<file path="src/rtl/shift_exec_if.sv">
// Handshake bundle between issue, the shift execute slot and the writeback arbiter.
// master = issue/writeback side, slave = the execute stage.
interface shift_exec_if #(
  parameter int XLEN  = 32,
  parameter int TAG_W = 5
);
  logic             in_valid;
  logic             in_ready;
  logic [1:0]       in_op;
  logic [XLEN-1:0]  in_a;
  logic [4:0]       in_shamt;
  logic [TAG_W-1:0] in_rd;
  logic             out_valid;
  logic             out_ready;
  logic [XLEN-1:0]  out_data;
  logic [TAG_W-1:0] out_rd;
  logic             out_illegal;

  modport master (
    output in_valid, in_op, in_a, in_shamt, in_rd, out_ready,
    input  in_ready, out_valid, out_data, out_rd, out_illegal
  );

  modport slave (
    input  in_valid, in_op, in_a, in_shamt, in_rd, out_ready,
    output in_ready, out_valid, out_data, out_rd, out_illegal
  );
endinterface

</file>
<file path="src/rtl/shift_exec_stage.sv">
// RV32 shift execute slot: computes SLL/SRL/SRA on acceptance and holds results in a
// main/skid pair so writeback stalls never reach issue combinationally.
module shift_exec_stage #(
  parameter int XLEN  = 32,
  parameter int TAG_W = 5
) (
  input  logic          clk,
  input  logic          rst_n,
  input  logic          flush,
  shift_exec_if.slave   bus
);

  typedef struct packed {
    logic             valid;
    logic [XLEN-1:0]  data;
    logic [TAG_W-1:0] rd;
    logic             illegal;
  } entry_t;

  entry_t r_main;
  entry_t r_skid;
  entry_t w_new;
  logic   w_in_ready;
  logic   w_accept;
  logic   w_main_free;

  // Returns {illegal, result}; reserved encoding passes the operand through.
  function automatic logic [XLEN:0] shift_calc(input logic [1:0]      op,
                                               input logic [XLEN-1:0] a,
                                               input logic [4:0]      sh);
    logic [XLEN:0] res;
    case (op)
      2'b00:   res = {1'b0, a << sh};
      2'b01:   res = {1'b0, a >> sh};
      2'b11:   res = {1'b0, XLEN'($signed(a) >>> sh)};
      default: res = {1'b1, a};
    endcase
    return res;
  endfunction

  assign w_in_ready  = rst_n & ~r_skid.valid;
  assign w_accept    = bus.in_valid & w_in_ready;
  assign w_main_free = ~r_main.valid | bus.out_ready;

  // Build the buffer entry for the op presented this cycle.
  always_comb begin
    w_new       = '0;
    w_new.valid = 1'b1;
    w_new.rd    = bus.in_rd;
    {w_new.illegal, w_new.data} = shift_calc(bus.in_op, bus.in_a, bus.in_shamt);
  end

  // Main/skid buffer update; flush beats any move or accept in the same cycle.
  always_ff @(posedge clk or negedge rst_n) begin
    if (!rst_n) begin
      r_main <= '0;
      r_skid <= '0;
    end else if (flush) begin
      r_main.valid <= 1'b0;
      r_skid.valid <= 1'b0;
    end else if (w_main_free) begin
      // in_ready is low whenever skid is valid, so a skid move never races an accept
      if (r_skid.valid) begin
        r_main       <= r_skid;
        r_skid.valid <= 1'b0;
      end else if (w_accept) begin
        r_main <= w_new;
      end else begin
        r_main.valid <= 1'b0;
      end
    end else if (w_accept) begin
      r_skid <= w_new;
    end else begin
      r_skid <= r_skid;
    end
  end

  assign bus.in_ready    = w_in_ready;
  assign bus.out_valid   = r_main.valid;
  assign bus.out_data    = r_main.data;
  assign bus.out_rd      = r_main.rd;
  assign bus.out_illegal = r_main.illegal;

endmodule

</file>
<file path="src/flat_wrapper.sv">
// flat-port wrapper written by rule: the top's interface ports become plain ports
module shift_exec_stage_flat 
#(
  parameter int XLEN  = 32,
  parameter int TAG_W = 5
)
  (clk, rst_n, flush, bus_in_valid, bus_in_op, bus_in_a, bus_in_shamt, bus_in_rd, bus_out_ready, bus_in_ready, bus_out_valid, bus_out_data, bus_out_rd, bus_out_illegal);
  shift_exec_if #(.XLEN(XLEN), .TAG_W(TAG_W)) bus_i ();
  input  logic clk;
  input  logic rst_n;
  input  logic flush;
  input wire logic [$bits(bus_i.in_valid)-1:0] bus_in_valid;
  input wire logic [$bits(bus_i.in_op)-1:0] bus_in_op;
  input wire logic [$bits(bus_i.in_a)-1:0] bus_in_a;
  input wire logic [$bits(bus_i.in_shamt)-1:0] bus_in_shamt;
  input wire logic [$bits(bus_i.in_rd)-1:0] bus_in_rd;
  input wire logic [$bits(bus_i.out_ready)-1:0] bus_out_ready;
  output wire logic [$bits(bus_i.in_ready)-1:0] bus_in_ready;
  output wire logic [$bits(bus_i.out_valid)-1:0] bus_out_valid;
  output wire logic [$bits(bus_i.out_data)-1:0] bus_out_data;
  output wire logic [$bits(bus_i.out_rd)-1:0] bus_out_rd;
  output wire logic [$bits(bus_i.out_illegal)-1:0] bus_out_illegal;
  assign bus_i.in_valid = bus_in_valid;
  assign bus_i.in_op = bus_in_op;
  assign bus_i.in_a = bus_in_a;
  assign bus_i.in_shamt = bus_in_shamt;
  assign bus_i.in_rd = bus_in_rd;
  assign bus_i.out_ready = bus_out_ready;
  assign bus_in_ready = bus_i.in_ready;
  assign bus_out_valid = bus_i.out_valid;
  assign bus_out_data = bus_i.out_data;
  assign bus_out_rd = bus_i.out_rd;
  assign bus_out_illegal = bus_i.out_illegal;
  shift_exec_stage #(.XLEN(XLEN), .TAG_W(TAG_W)) u_core (.clk(clk), .rst_n(rst_n), .flush(flush), .bus(bus_i));
endmodule
</file>
<file path="config.mk">
export PLATFORM = ihp-sg13g2
export DESIGN_NAME = shift_exec_stage_flat
export DESIGN_NICKNAME = d
export VERILOG_FILES = /design/src/rtl/shift_exec_if.sv /design/src/rtl/shift_exec_stage.sv /design/src/flat_wrapper.sv
export SDC_FILE = /design/constraint.sdc
export NUM_CORES = 1
export LEC_CHECK = 0
export BUFFER_PORTS_ARGS = -buffer_cell sg13g2_buf_2
export CAP_MARGIN = 20
export CORE_ASPECT_RATIO = 1.75
export CORE_MARGIN = 20
export CORE_UTILIZATION = 35
export DETAILED_ROUTE_END_ITERATION = 16
export PLACE_DENSITY = 0.57
export SYNTH_ARGS = -nofsm -noshare
export SYNTH_HDL_FRONTEND = slang
export SYNTH_SLANG_ARGS = --single-unit
export TNS_END_PERCENT = 30
</file>
<file path="constraint.sdc">
create_clock -name clk -period 2.5 [get_ports clk]
set_input_delay 0.25 -clock clk [delete_from_list [all_inputs] [get_ports clk]]
set_output_delay 0.25 -clock clk [all_outputs]
set_load 0.03 [all_outputs]
</file>
==> flow_summary.ini, run 1 <==
[outcome]
run_status = finished clean

[layout]
layout-drive-gt1-share_pct = 13.42
nets = 1122
final_common_cell = buf_1
n_antenna_cell = 0
stdcell_count = 1073
syn_to_final_growth_pct = 10.36
most-common-layout-cells = buf_1 (148), mux2_1 (133), buf_2 (104)

[logic_synthesis]
ys_types = 32
synth_cells = 907
yosys.area.top_type_share_pct = 25.59
synthesis.area_um2 = 14930
synth_warnings = 1
ys_seq_elements = 78
synth_area_leader_cell = dfrbpq_1
seq_area_frac_synth_pct = 25.59
ys_top_cells_by_area = dfrbpq_1 (26%), mux4_1 (18%), mux2_1 (16%)
synth_ff_type = dfrbpq_1
avgSynthCellArea_um2 = 16.47
syn_nets = 956

[floorplanning]
ios = 89
start_util_pct = 35.78
fp.dieH_um = 313.3
rows = 71
die-area_um2 = 61450
dieWidth_um = 196.2
tap_cells = 0
core_um2 = 41740

[placed_design]
gp_congestion = 0.5348
placedCellCount = 1046
dp_hpwl_mm = 37.08
io_buffers = 88
dpl_worst_slack_ps = 466.1

[critical_path]
path_max_fanout = 8
cp.depth = 10
r2r_end = u_core.r_skid[17]
worstPathRequired_ps = 2650
reg2reg_slack_ps = 1010
r2r-start = u_core.r_skid[38]
worstPathBufferInverterCount = 4
crit_family = buffers and inverters
path_cells = buf_2 -> inv_4 -> buf_1 -> buf_2 -> mux2_1 -> mux2_1 -> a22oi_1 -> o21ai_1 -> nor2b_1 -> a21oi_1
worstSetupEndpointType = register
cp.arrival_ps = 1910
max_stage_delay_ps = 230
worst_r2r_path_depth = 7
crit_type = primary input to register
startpoint_type = primary input
cp_slowest_cell = buf_1

[global_route]
overflow = 0
antenna_found_initial = 0
grt_util_all_layers_pct = 9.263
grt_max_degree = 9
grt_pass1_wl_mm = 62.94
grt_pass1_vias = 8002

[drt]
drcViolationCount = 0
wl_metal3_mm = 15.92
wl_metal4_mm = 5.984
drt_wl_total_mm = 44.03
vias = 8359
wl_per_cell_um = 41.03
first_pass_iters = 5
top_layer = Metal5
wl_metal2_mm = 22.11
routed_via_density = 7.790
ant_nets = 0
first_iter_violations = 794

[worst_hold_path]
hold_depth = 2
min_from = flush
holdPathEnd = u_core.bus.out_valid
min_path_type = primary input to register

[sta]
finClkSkew_ps = 2.594
fmax_mhz = 570.8
maxSlewViolCount = 0
slew_headroom_pct = 78.31
period_share_pct = 70.08
rsz0062_at_grt = no
setup_viol = 0
hold_viol_final = 0
period_minus_slack_ps = 1752
fin_ws_ps = 748.1
worstMarginPinSlew_ps = 543.8
setup-tns-final_ps = 0
drv_fanout = 0

[cts]
cts_buffer_depth = 3
htree_levels = 4
hold_buffers = 0
cts_tree = done
clk_pin_slew_ps = 20
root_buffer = buf_8
clk-insertion-delay-late_ps = 280
cts_made_buffers = 25
ctsResizeCount = 0
cts.sink_count = 78
cts_setup_buffers = 0

[power_and_ir_drop]
ir_drop_mv = 3.199
powerDensity_nw_per_um2 = 284.8
p_leak_uw = 1.660

[flow_run]
max_cap_viol_count = 0
[state kept, by name (all words and copies together), names as in the netlist]
register	count
u_core.bus.out_valid	1
u_core.bus.out_illegal	1
u_core.bus.out_rd	5
u_core.r_skid	39
u_core.bus.out_data	32
[worst max path at each step]
stage,start,endpoint
2_1_floorplan,bus_in_shamt[0],u_core.r_skid[7]
3_3_place_gp,bus_in_shamt[2],u_core.r_skid[19]
3_5_place_dp,bus_in_shamt[2],u_core.r_skid[19]
4_1_cts,bus_in_shamt[2],u_core.r_skid[19]
5_1_grt,bus_in_shamt[2],u_core.r_skid[19]
6_report,bus_in_shamt[2],u_core.r_skid[19]
[per-layer routing]
layer / global-route usage [%] / vias up
Metal1: - / 3843
Metal2: 24.79 / 4010
Metal5: 0 / -
Metal4: 2.889 / 4
Metal3: 11.31 / 502
[cell usage after synthesis (3+ instances only)]
cell      number
nor4_1         5
mux2_1       133
nor2b_1       27
nand3_1       22
buf_4          9
a21oi_1       75
buf_8         16
a221oi_1      27
or2_1          5
a21o_1        13
buf_2         34
nand4_1        3
nor2_2         4
and4_1         4
a22oi_1       27
inv_1         12
nand2_1       49
buf_1         55
and3_1        18
inv_4          3
nor3_1        21
dfrbpq_1      78
nand2b_1      10
nor2_1        63
and2_1        32
o21ai_1       85
mux4_1        69
[area by class of cell]
class | instances | area (um2)
repair buffers | 255 | 2079
clock buffers | 25 | 763.9
multi-input cells | 696 | 9694
flip-flops and latches | 78 | 3821
clock inverters | 2 | 10.89
fillers | 2677 | 25260
inverters | 17 | 112.5
[power breakdown]
group          switching, uW  internal, uW
combinational            700           523
clock                    411           962
sequential              82.7          2010
[kinds of logic after synthesis]
logic type,count (synthesis),share of synthesized area [%]
and+or+nand+nor,267,15.73
DFF,78,25.59
muxes,202,33.76
buffers and inverters,133,9.501
AOI/OAI and AO/OA,227,15.41
[through the flow]
step	power (uW)	area, um2	hold slack (ps)	utilization, %
CTS	4706	16480	95.47	39.49
floorplan	2927	14930	278.8	-
global placement	3317	15710	272.1	37.63
finish	4694	16480	115.3	39.49
global route	4873	16480	101.0	39.49
detailed placement	3325	15710	275.1	37.63
No activity file was read; power rests on OpenSTA's default activity.
==> inputs of run 2 (changes only) <==
--- a/config.mk
+++ b/config.mk
@@ -5,13 +5,14 @@
 export SDC_FILE = /design/constraint.sdc
 export NUM_CORES = 1
 export LEC_CHECK = 0
+export ABC_AREA = 1
 export BUFFER_PORTS_ARGS = -buffer_cell sg13g2_buf_2
 export CAP_MARGIN = 20
 export CORE_ASPECT_RATIO = 1.75
 export CORE_MARGIN = 20
 export CORE_UTILIZATION = 35
 export DETAILED_ROUTE_END_ITERATION = 16
-export PLACE_DENSITY = 0.57
+export PLACE_DENSITY = 0.58
 export SYNTH_ARGS = -nofsm -noshare
 export SYNTH_HDL_FRONTEND = slang
 export SYNTH_SLANG_ARGS = --single-unit
==> constraint.sdc (replaced) <==
create_clock -name clk -period 1.74 [get_ports clk]
set_input_delay 0.174 -clock clk [delete_from_list [all_inputs] [get_ports clk]]
set_output_delay 0.174 -clock clk [all_outputs]
set_load 0.03 [all_outputs]
==> run 2 against run 1 <==
  * Wire length decreased by 5.4%
  * First-iteration DRC count is 19% higher
  * Register-to-register slack lost 590 ps
  * Die area down 4.9%
  * Area after synthesis is 5.9% lower
  * Critical path type unchanged
  * Largest cell class unchanged
==> flow_summary.ini, run 2 <==
[critical_path]
worstPathBufferInverterCount = 5
worstSetupEndpointType = register
crit_type = primary input to register
worstPathRequired_ps = 1910
cp.arrival_ps = 1680
max_stage_delay_ps = 180
cp_slowest_cell = buf_2
crit_top_cell = nand2_1
path_cells = buf_2 -> inv_16 -> buf_8 -> buf_1 -> buf_1 -> nand2_1 -> nand3_1 -> nand3_1 -> nand2_1 -> nor2_1 -> nor3_1 -> nor2_1 -> nand3_1 -> nand2_1 -> nand2_1
path_max_fanout = 8
startpoint_type = primary input
crit_family = simple AND/OR/NAND/NOR gates

[logic_synthesis]
synth_area_leader_cell = dfrbpq_1
yosys.area.top_type_share_pct = 27.19
synth_cells = 1218
syn_nets = 1267
synth.cells.most_frequent = nand2_1 (346), nand3_1 (240), a21oi_1 (87)
ys_top_cells_by_area = dfrbpq_1 (27%), nand2_1 (18%), nand3_1 (15%)
synthesis.area_um2 = 14060
synth_ff_type = dfrbpq_1
ys_types = 33
yosysMostFrequentCell = nand2_1
avgSynthCellArea_um2 = 11.54
synth_warnings = 1
ys_seq_elements = 78
seq_area_frac_synth_pct = 27.19

[power_and_ir_drop]
ir_drop_mv = 16.00
p_leak_uw = 1.517
p_sw_share_pct = 26.11
p_int_uw = 4878
pwr-share-clk_pct = 30.3
combPwrFrac_pct = 23.7
seqPwrFrac_pct = 45.9
p_sw_uw = 1724
powerDensity_nw_per_um2 = 415.7

[sta]
setup-tns-final_ps = 0
rsz0062_at_grt = no
maxSlewViolCount = 0
period_share_pct = 86.92
period_minus_slack_ps = 1512
slew_headroom_pct = 88.86
setup_viol = 0
drv_fanout = 0
fmax_mhz = 661.2
worstMarginPinSlew_ps = 279.3
finClkSkew_ps = 5.097
hold_viol_final = 0
fin_ws_ps = 227.6

[layout]
largest_reg_flops = 39
stdcell_count = 1415
nets = 1464
finalInstanceArea_um2 = 15890
most-common-layout-cells = nand2_1 (346), nand3_1 (240), buf_1 (125)
n_antenna_cell = 0
syn_to_final_growth_pct = 13.02
final_common_cell = nand2_1
layout-drive-gt1-share_pct = 17.60
largest_register = u_core.r_skid

[floorplanning]
ios = 89
tap_cells = 0
dieWidth_um = 191.5
core_um2 = 39440
rows = 69
start_util_pct = 35.64
fp.dieH_um = 305.1
die-area_um2 = 58420

[cts]
clk_pin_slew_ps = 20
root_buffer = buf_8
cts_made_buffers = 25
cts_tree = done
hold_buffers = 0
cts.sink_count = 78
cts_buffer_depth = 3
clk-insertion-delay-late_ps = 280
htree_levels = 4
cts_setup_buffers = 0
ctsResizeCount = 0

[drt]
drcViolationCount = 0
first_iter_violations = 946
first_pass_iters = 4
vias = 9281
drt_wl_total_mm = 41.64
routed_via_density = 6.559
wl_per_cell_um = 29.43
ant_nets = 0

[global_route]
antenna_found_initial = 0
grt_max_degree = 9
grt_pass1_wl_mm = 61.01
grt_pass1_vias = 8721
overflow = 0
grt_util_all_layers_pct = 9.352

[outcome]
run_status = finished clean

[placed_design]
gp_congestion = 0.5324
placedCellCount = 1388
dpl_worst_slack_ps = -88.49
dp_hpwl_mm = 35.59
io_buffers = 88
placed_area_um2 = 15110

[worst_hold_path]
min_path_type = primary input to register

[flow_run]
max_cap_viol_count = 0
run 2: cell types whose count changed after synthesis, moves of 33 or more:
cell     previous run  this run
nand2_2             0        56
nand3_1            22       240
nand2_1            49       346
mux2_1            133         5
inv_1              12        65
buf_1              55        22
mux4_1             69         0
run 2: worst register-to-register path, stage by stage (launching register included):
cell and delay [ps]:
dfrbpq_1 230, a21oi_1 60, nor2_2 190, inv_1 140
buf_1 180, buf_1 180, a21oi_1 90, nand2_1 80
nand2_1 40
run 2: power by group through the flow:
| stage | registers (uW) | clock network (uW) | logic (uW) |
|---|---|---|---|
| after CTS | 3040 | 2020 | 1570 |
| after global routing | 3060 | 2100 | 1730 |
| after floorplan | 3210 | 0 | 874 |
| final | 3030 | 2000 | 1570 |
| after global placement | 3050 | 0 | 1560 |
| after detailed placement | 3060 | 0 | 1560 |
run 2: final timing paths:
| kind | slack [ps] | endpoint | cells after the start | start |
|---|---|---|---|---|
| min reg2reg | 290 | u_core.bus.out_data[17] | 2 | u_core.bus.out_data[17] |
| min in group asynchronous | 140 | u_core.bus.out_data[10] | 1 | rst_n |
| max | 230 | u_core.bus.out_data[5] | 15 | bus_in_shamt[0] |
| max reg2reg | 420 | u_core.bus.out_data[11] | 8 | u_core.r_skid[38] |
| max in group asynchronous | 830 | u_core.bus.out_data[2] | 4 | rst_n |
| min | 80 | u_core.r_skid[4] | 3 | bus_in_rd[3] |
run 2: per-layer routing:
metal / track usage (%) / vias to the layer above / wire (um)
Metal4: 1.453 / 2 / 5401
Metal1: - / 4479 / -
Metal5: 0 / - / 14
Metal3: 11.83 / 542 / 15460
Metal2: 25.83 / 4258 / 20760
run 2: kinds of logic (layout without fill, tap and decap cells):
group,count (synthesis),in the layout,synth area share [%]
and+or+nand+nor,792,792,47.57
AOI/OAI and AO/OA,187,187,12.75
buffers and inverters,156,353,11.85
DFF,78,78,27.19
muxes,5,5,0.6454
run 2: stage by stage:
| step | util (%) | hold slack, ps | total power, uW |
|---|---|---|---|
| final | 40.29 | 77.96 | 6604 |
| after global routing | 40.29 | 56.87 | 6895 |
| after CTS | 40.29 | 57.00 | 6632 |
| after detailed placement | 38.32 | 282.9 | 4619 |
| after global placement | 38.30 | 280.4 | 4611 |
| after floorplan | - | 269.1 | 4081 |
run 2: final cells by class:
cell class / instances / area [um2]
fill: 2728 / 23550
multi-input combinational: 984 / 8569
sequential: 78 / 3821
timing repair buffer: 251 / 2261
clock buffer: 25 / 763.9
inverter: 75 / 460.9
clock inverter: 2 / 10.89
==> inputs of run 3 (changes only) <==
==> constraint.sdc (replaced) <==
create_clock -name clk -period 1.7 [get_ports clk]
set_input_delay 0.17 -clock clk [delete_from_list [all_inputs] [get_ports clk]]
set_output_delay 0.17 -clock clk [all_outputs]
set_load 0.03 [all_outputs]
==> run 3 against run 2 <==
  * Final area increased by 0.17%
  * Via count increased by 0.28%
  * Flip-flop and latch count unchanged
  * Critical path type unchanged
  * Critical endpoint is now u_core.r_skid[31]
==> flow_summary.ini, run 3 (same netlist as run 2, synthesis figures left out) <==
[outcome]
run_status = finished clean

[cts]
htree_levels = 4
clk-insertion-delay-late_ps = 280
clk_pin_slew_ps = 30
cts_buffer_depth = 3
cts_tree = done
cts_made_buffers = 25
ctsResizeCount = 0
root_buffer = buf_8
cts.sink_count = 78
hold_buffers = 0
cts_setup_buffers = 0

[layout]
most-common-layout-cells = nand2_1 (346), nand3_1 (240), buf_1 (121)
n_antenna_cell = 0
final_common_cell = nand2_1
largest_reg_flops = 39
regArea_um2 = 3821
largest_register = u_core.r_skid
num-fill-cells = 2714
nets = 1466
syn_to_final_growth_pct = 13.22
stdcell_count = 1417
multi_input_area_um2 = 8569
layout-drive-gt1-share_pct = 18.00

[power_and_ir_drop]
seqPwrFrac_pct = 46.1
powerDensity_nw_per_um2 = 423.4
p_leak_uw = 1.522
p_int_uw = 4996
p_sw_uw = 1740
pwr-share-clk_pct = 30.0
p_sw_share_pct = 25.82
combPwrFrac_pct = 23.8
ir_drop_mv = 10.89

[drt]
drt_wl_total_mm = 41.29
first_iter_violations = 961
ant_nets = 0
drcViolationCount = 0
vias = 9307
wl_per_cell_um = 29.14
routed_via_density = 6.568
first_pass_iters = 5

[critical_path]
cp.arrival_ps = 1560
path_max_fanout = 8
worstPathRequired_ps = 1850
startpoint_type = primary input
worstSetupEndpointType = register
max_stage_delay_ps = 210
cp_slowest_cell = buf_1
path_cells = buf_2 -> buf_1 -> buf_1 -> a21oi_1 -> nor2_1 -> nand2_1 -> a21oi_1 -> o21ai_1 -> nor2_1 -> nor2_2 -> nand2_1 -> nand2_1 -> o21ai_1
crit_top_cell = nand2_1
crit_type = primary input to register

[sta]
period_minus_slack_ps = 1407
hold_viol_final = 0
rsz0062_at_grt = no
period_share_pct = 82.78
setup-tns-final_ps = 0
holdWs_ps = 73.25
fmax_mhz = 710.6
setup_viol = 0
slew_headroom_pct = 83.22
maxSlewViolCount = 0
worstMarginPinSlew_ps = 420.7
drv_fanout = 0
finClkSkew_ps = 3.458

[floorplanning]
ios = 89
die-area_um2 = 58420
start_util_pct = 35.64
core_um2 = 39440
fp.dieH_um = 305.1
dieWidth_um = 191.5
tap_cells = 0
rows = 69

[global_route]
grt_util_all_layers_pct = 9.248
grt_pass1_wl_mm = 60.33
overflow = 0
antenna_found_initial = 0
grt_pass1_vias = 8507
grt_max_degree = 9

[placed_design]
placedCellCount = 1390
gp_congestion = 0.5087
io_buffers = 88
dp_hpwl_mm = 35.80

[worst_hold_path]
min_path_type = primary input to register

[flow_run]
max_cap_viol_count = 0
==> run 3: changes by cell type in the layout (fill, tap and decap cells not counted) <==
| cell | delta |
|---|---|
| buf_1 | -4 |
| buf_2 | +4 |
| buf_4 | +3 |
| buf_8 | -1 |
==> run 3: path summary, 6_finish.rpt <==
path                                         startpoint                       to  slack, ps  cells past startpoint
min in group asynchronous                         rst_n        u_core.r_skid[38]        140                      1
worst max-delay path                    bus_in_shamt[0]        u_core.r_skid[31]        290                     13
max in group asynchronous                         rst_n        u_core.r_skid[11]        630                      5
worst min-delay path                       bus_in_rd[4]         u_core.r_skid[5]         70                      3
worst min register to register  u_core.bus.out_data[17]  u_core.bus.out_data[17]        290                      2
worst max register to register        u_core.r_skid[38]        u_core.r_skid[27]        330                      7
==> run 3: cell type report <==
cell class                      count  area share, %
Inverter                           75          2.896
Multi-Input combinational cell    984          53.85
Sequential cell                    78          24.01
Timing Repair Buffer              253          14.38
Clock inverter                      2        0.06841
Clock buffer                       25          4.800
==> run 3: metal layers <==
metal	routed length, um	part of all wire [%]	track usage (%)	up-vias
Metal1	-	-	-	4484
Metal2	20710	50	25.80	4274
Metal3	15310	37	11.78	543
Metal4	5236	13	1.074	6
Metal5	36	0.087	0	-
==> run 3: worst max-delay path: cells and delay by family <==
kind | cells | cell delay, ps
buffers and inverters | 3 | 500
and+or+nand+nor | 6 | 570
AOI/OAI and AO/OA | 4 | 300
==> run 3: stage by stage <==
stage	power, uW	worst slack [ps]	instance area, um2	util [%]
after floorplan	4177	488.9	14060	-
after global placement	4733	33.30	15140	38.39
after detailed placement	4740	34.39	15140	38.39
after CTS	6775	321.8	15910	40.35
after global routing	7032	142.7	15910	40.35
final	6737	292.8	15910	40.35
==> run 3: power groups by stage <==
stage / Clock [uW] / Combinational (uW) / Sequential (uW)
6_report: 2020 / 1600 / 3110
5_1_grt: 2120 / 1770 / 3140
4_1_cts: 2040 / 1610 / 3120
3_5_place_dp: 0 / 1610 / 3130
3_3_place_gp: 0 / 1600 / 3130
2_1_floorplan: 0 / 894 / 3280
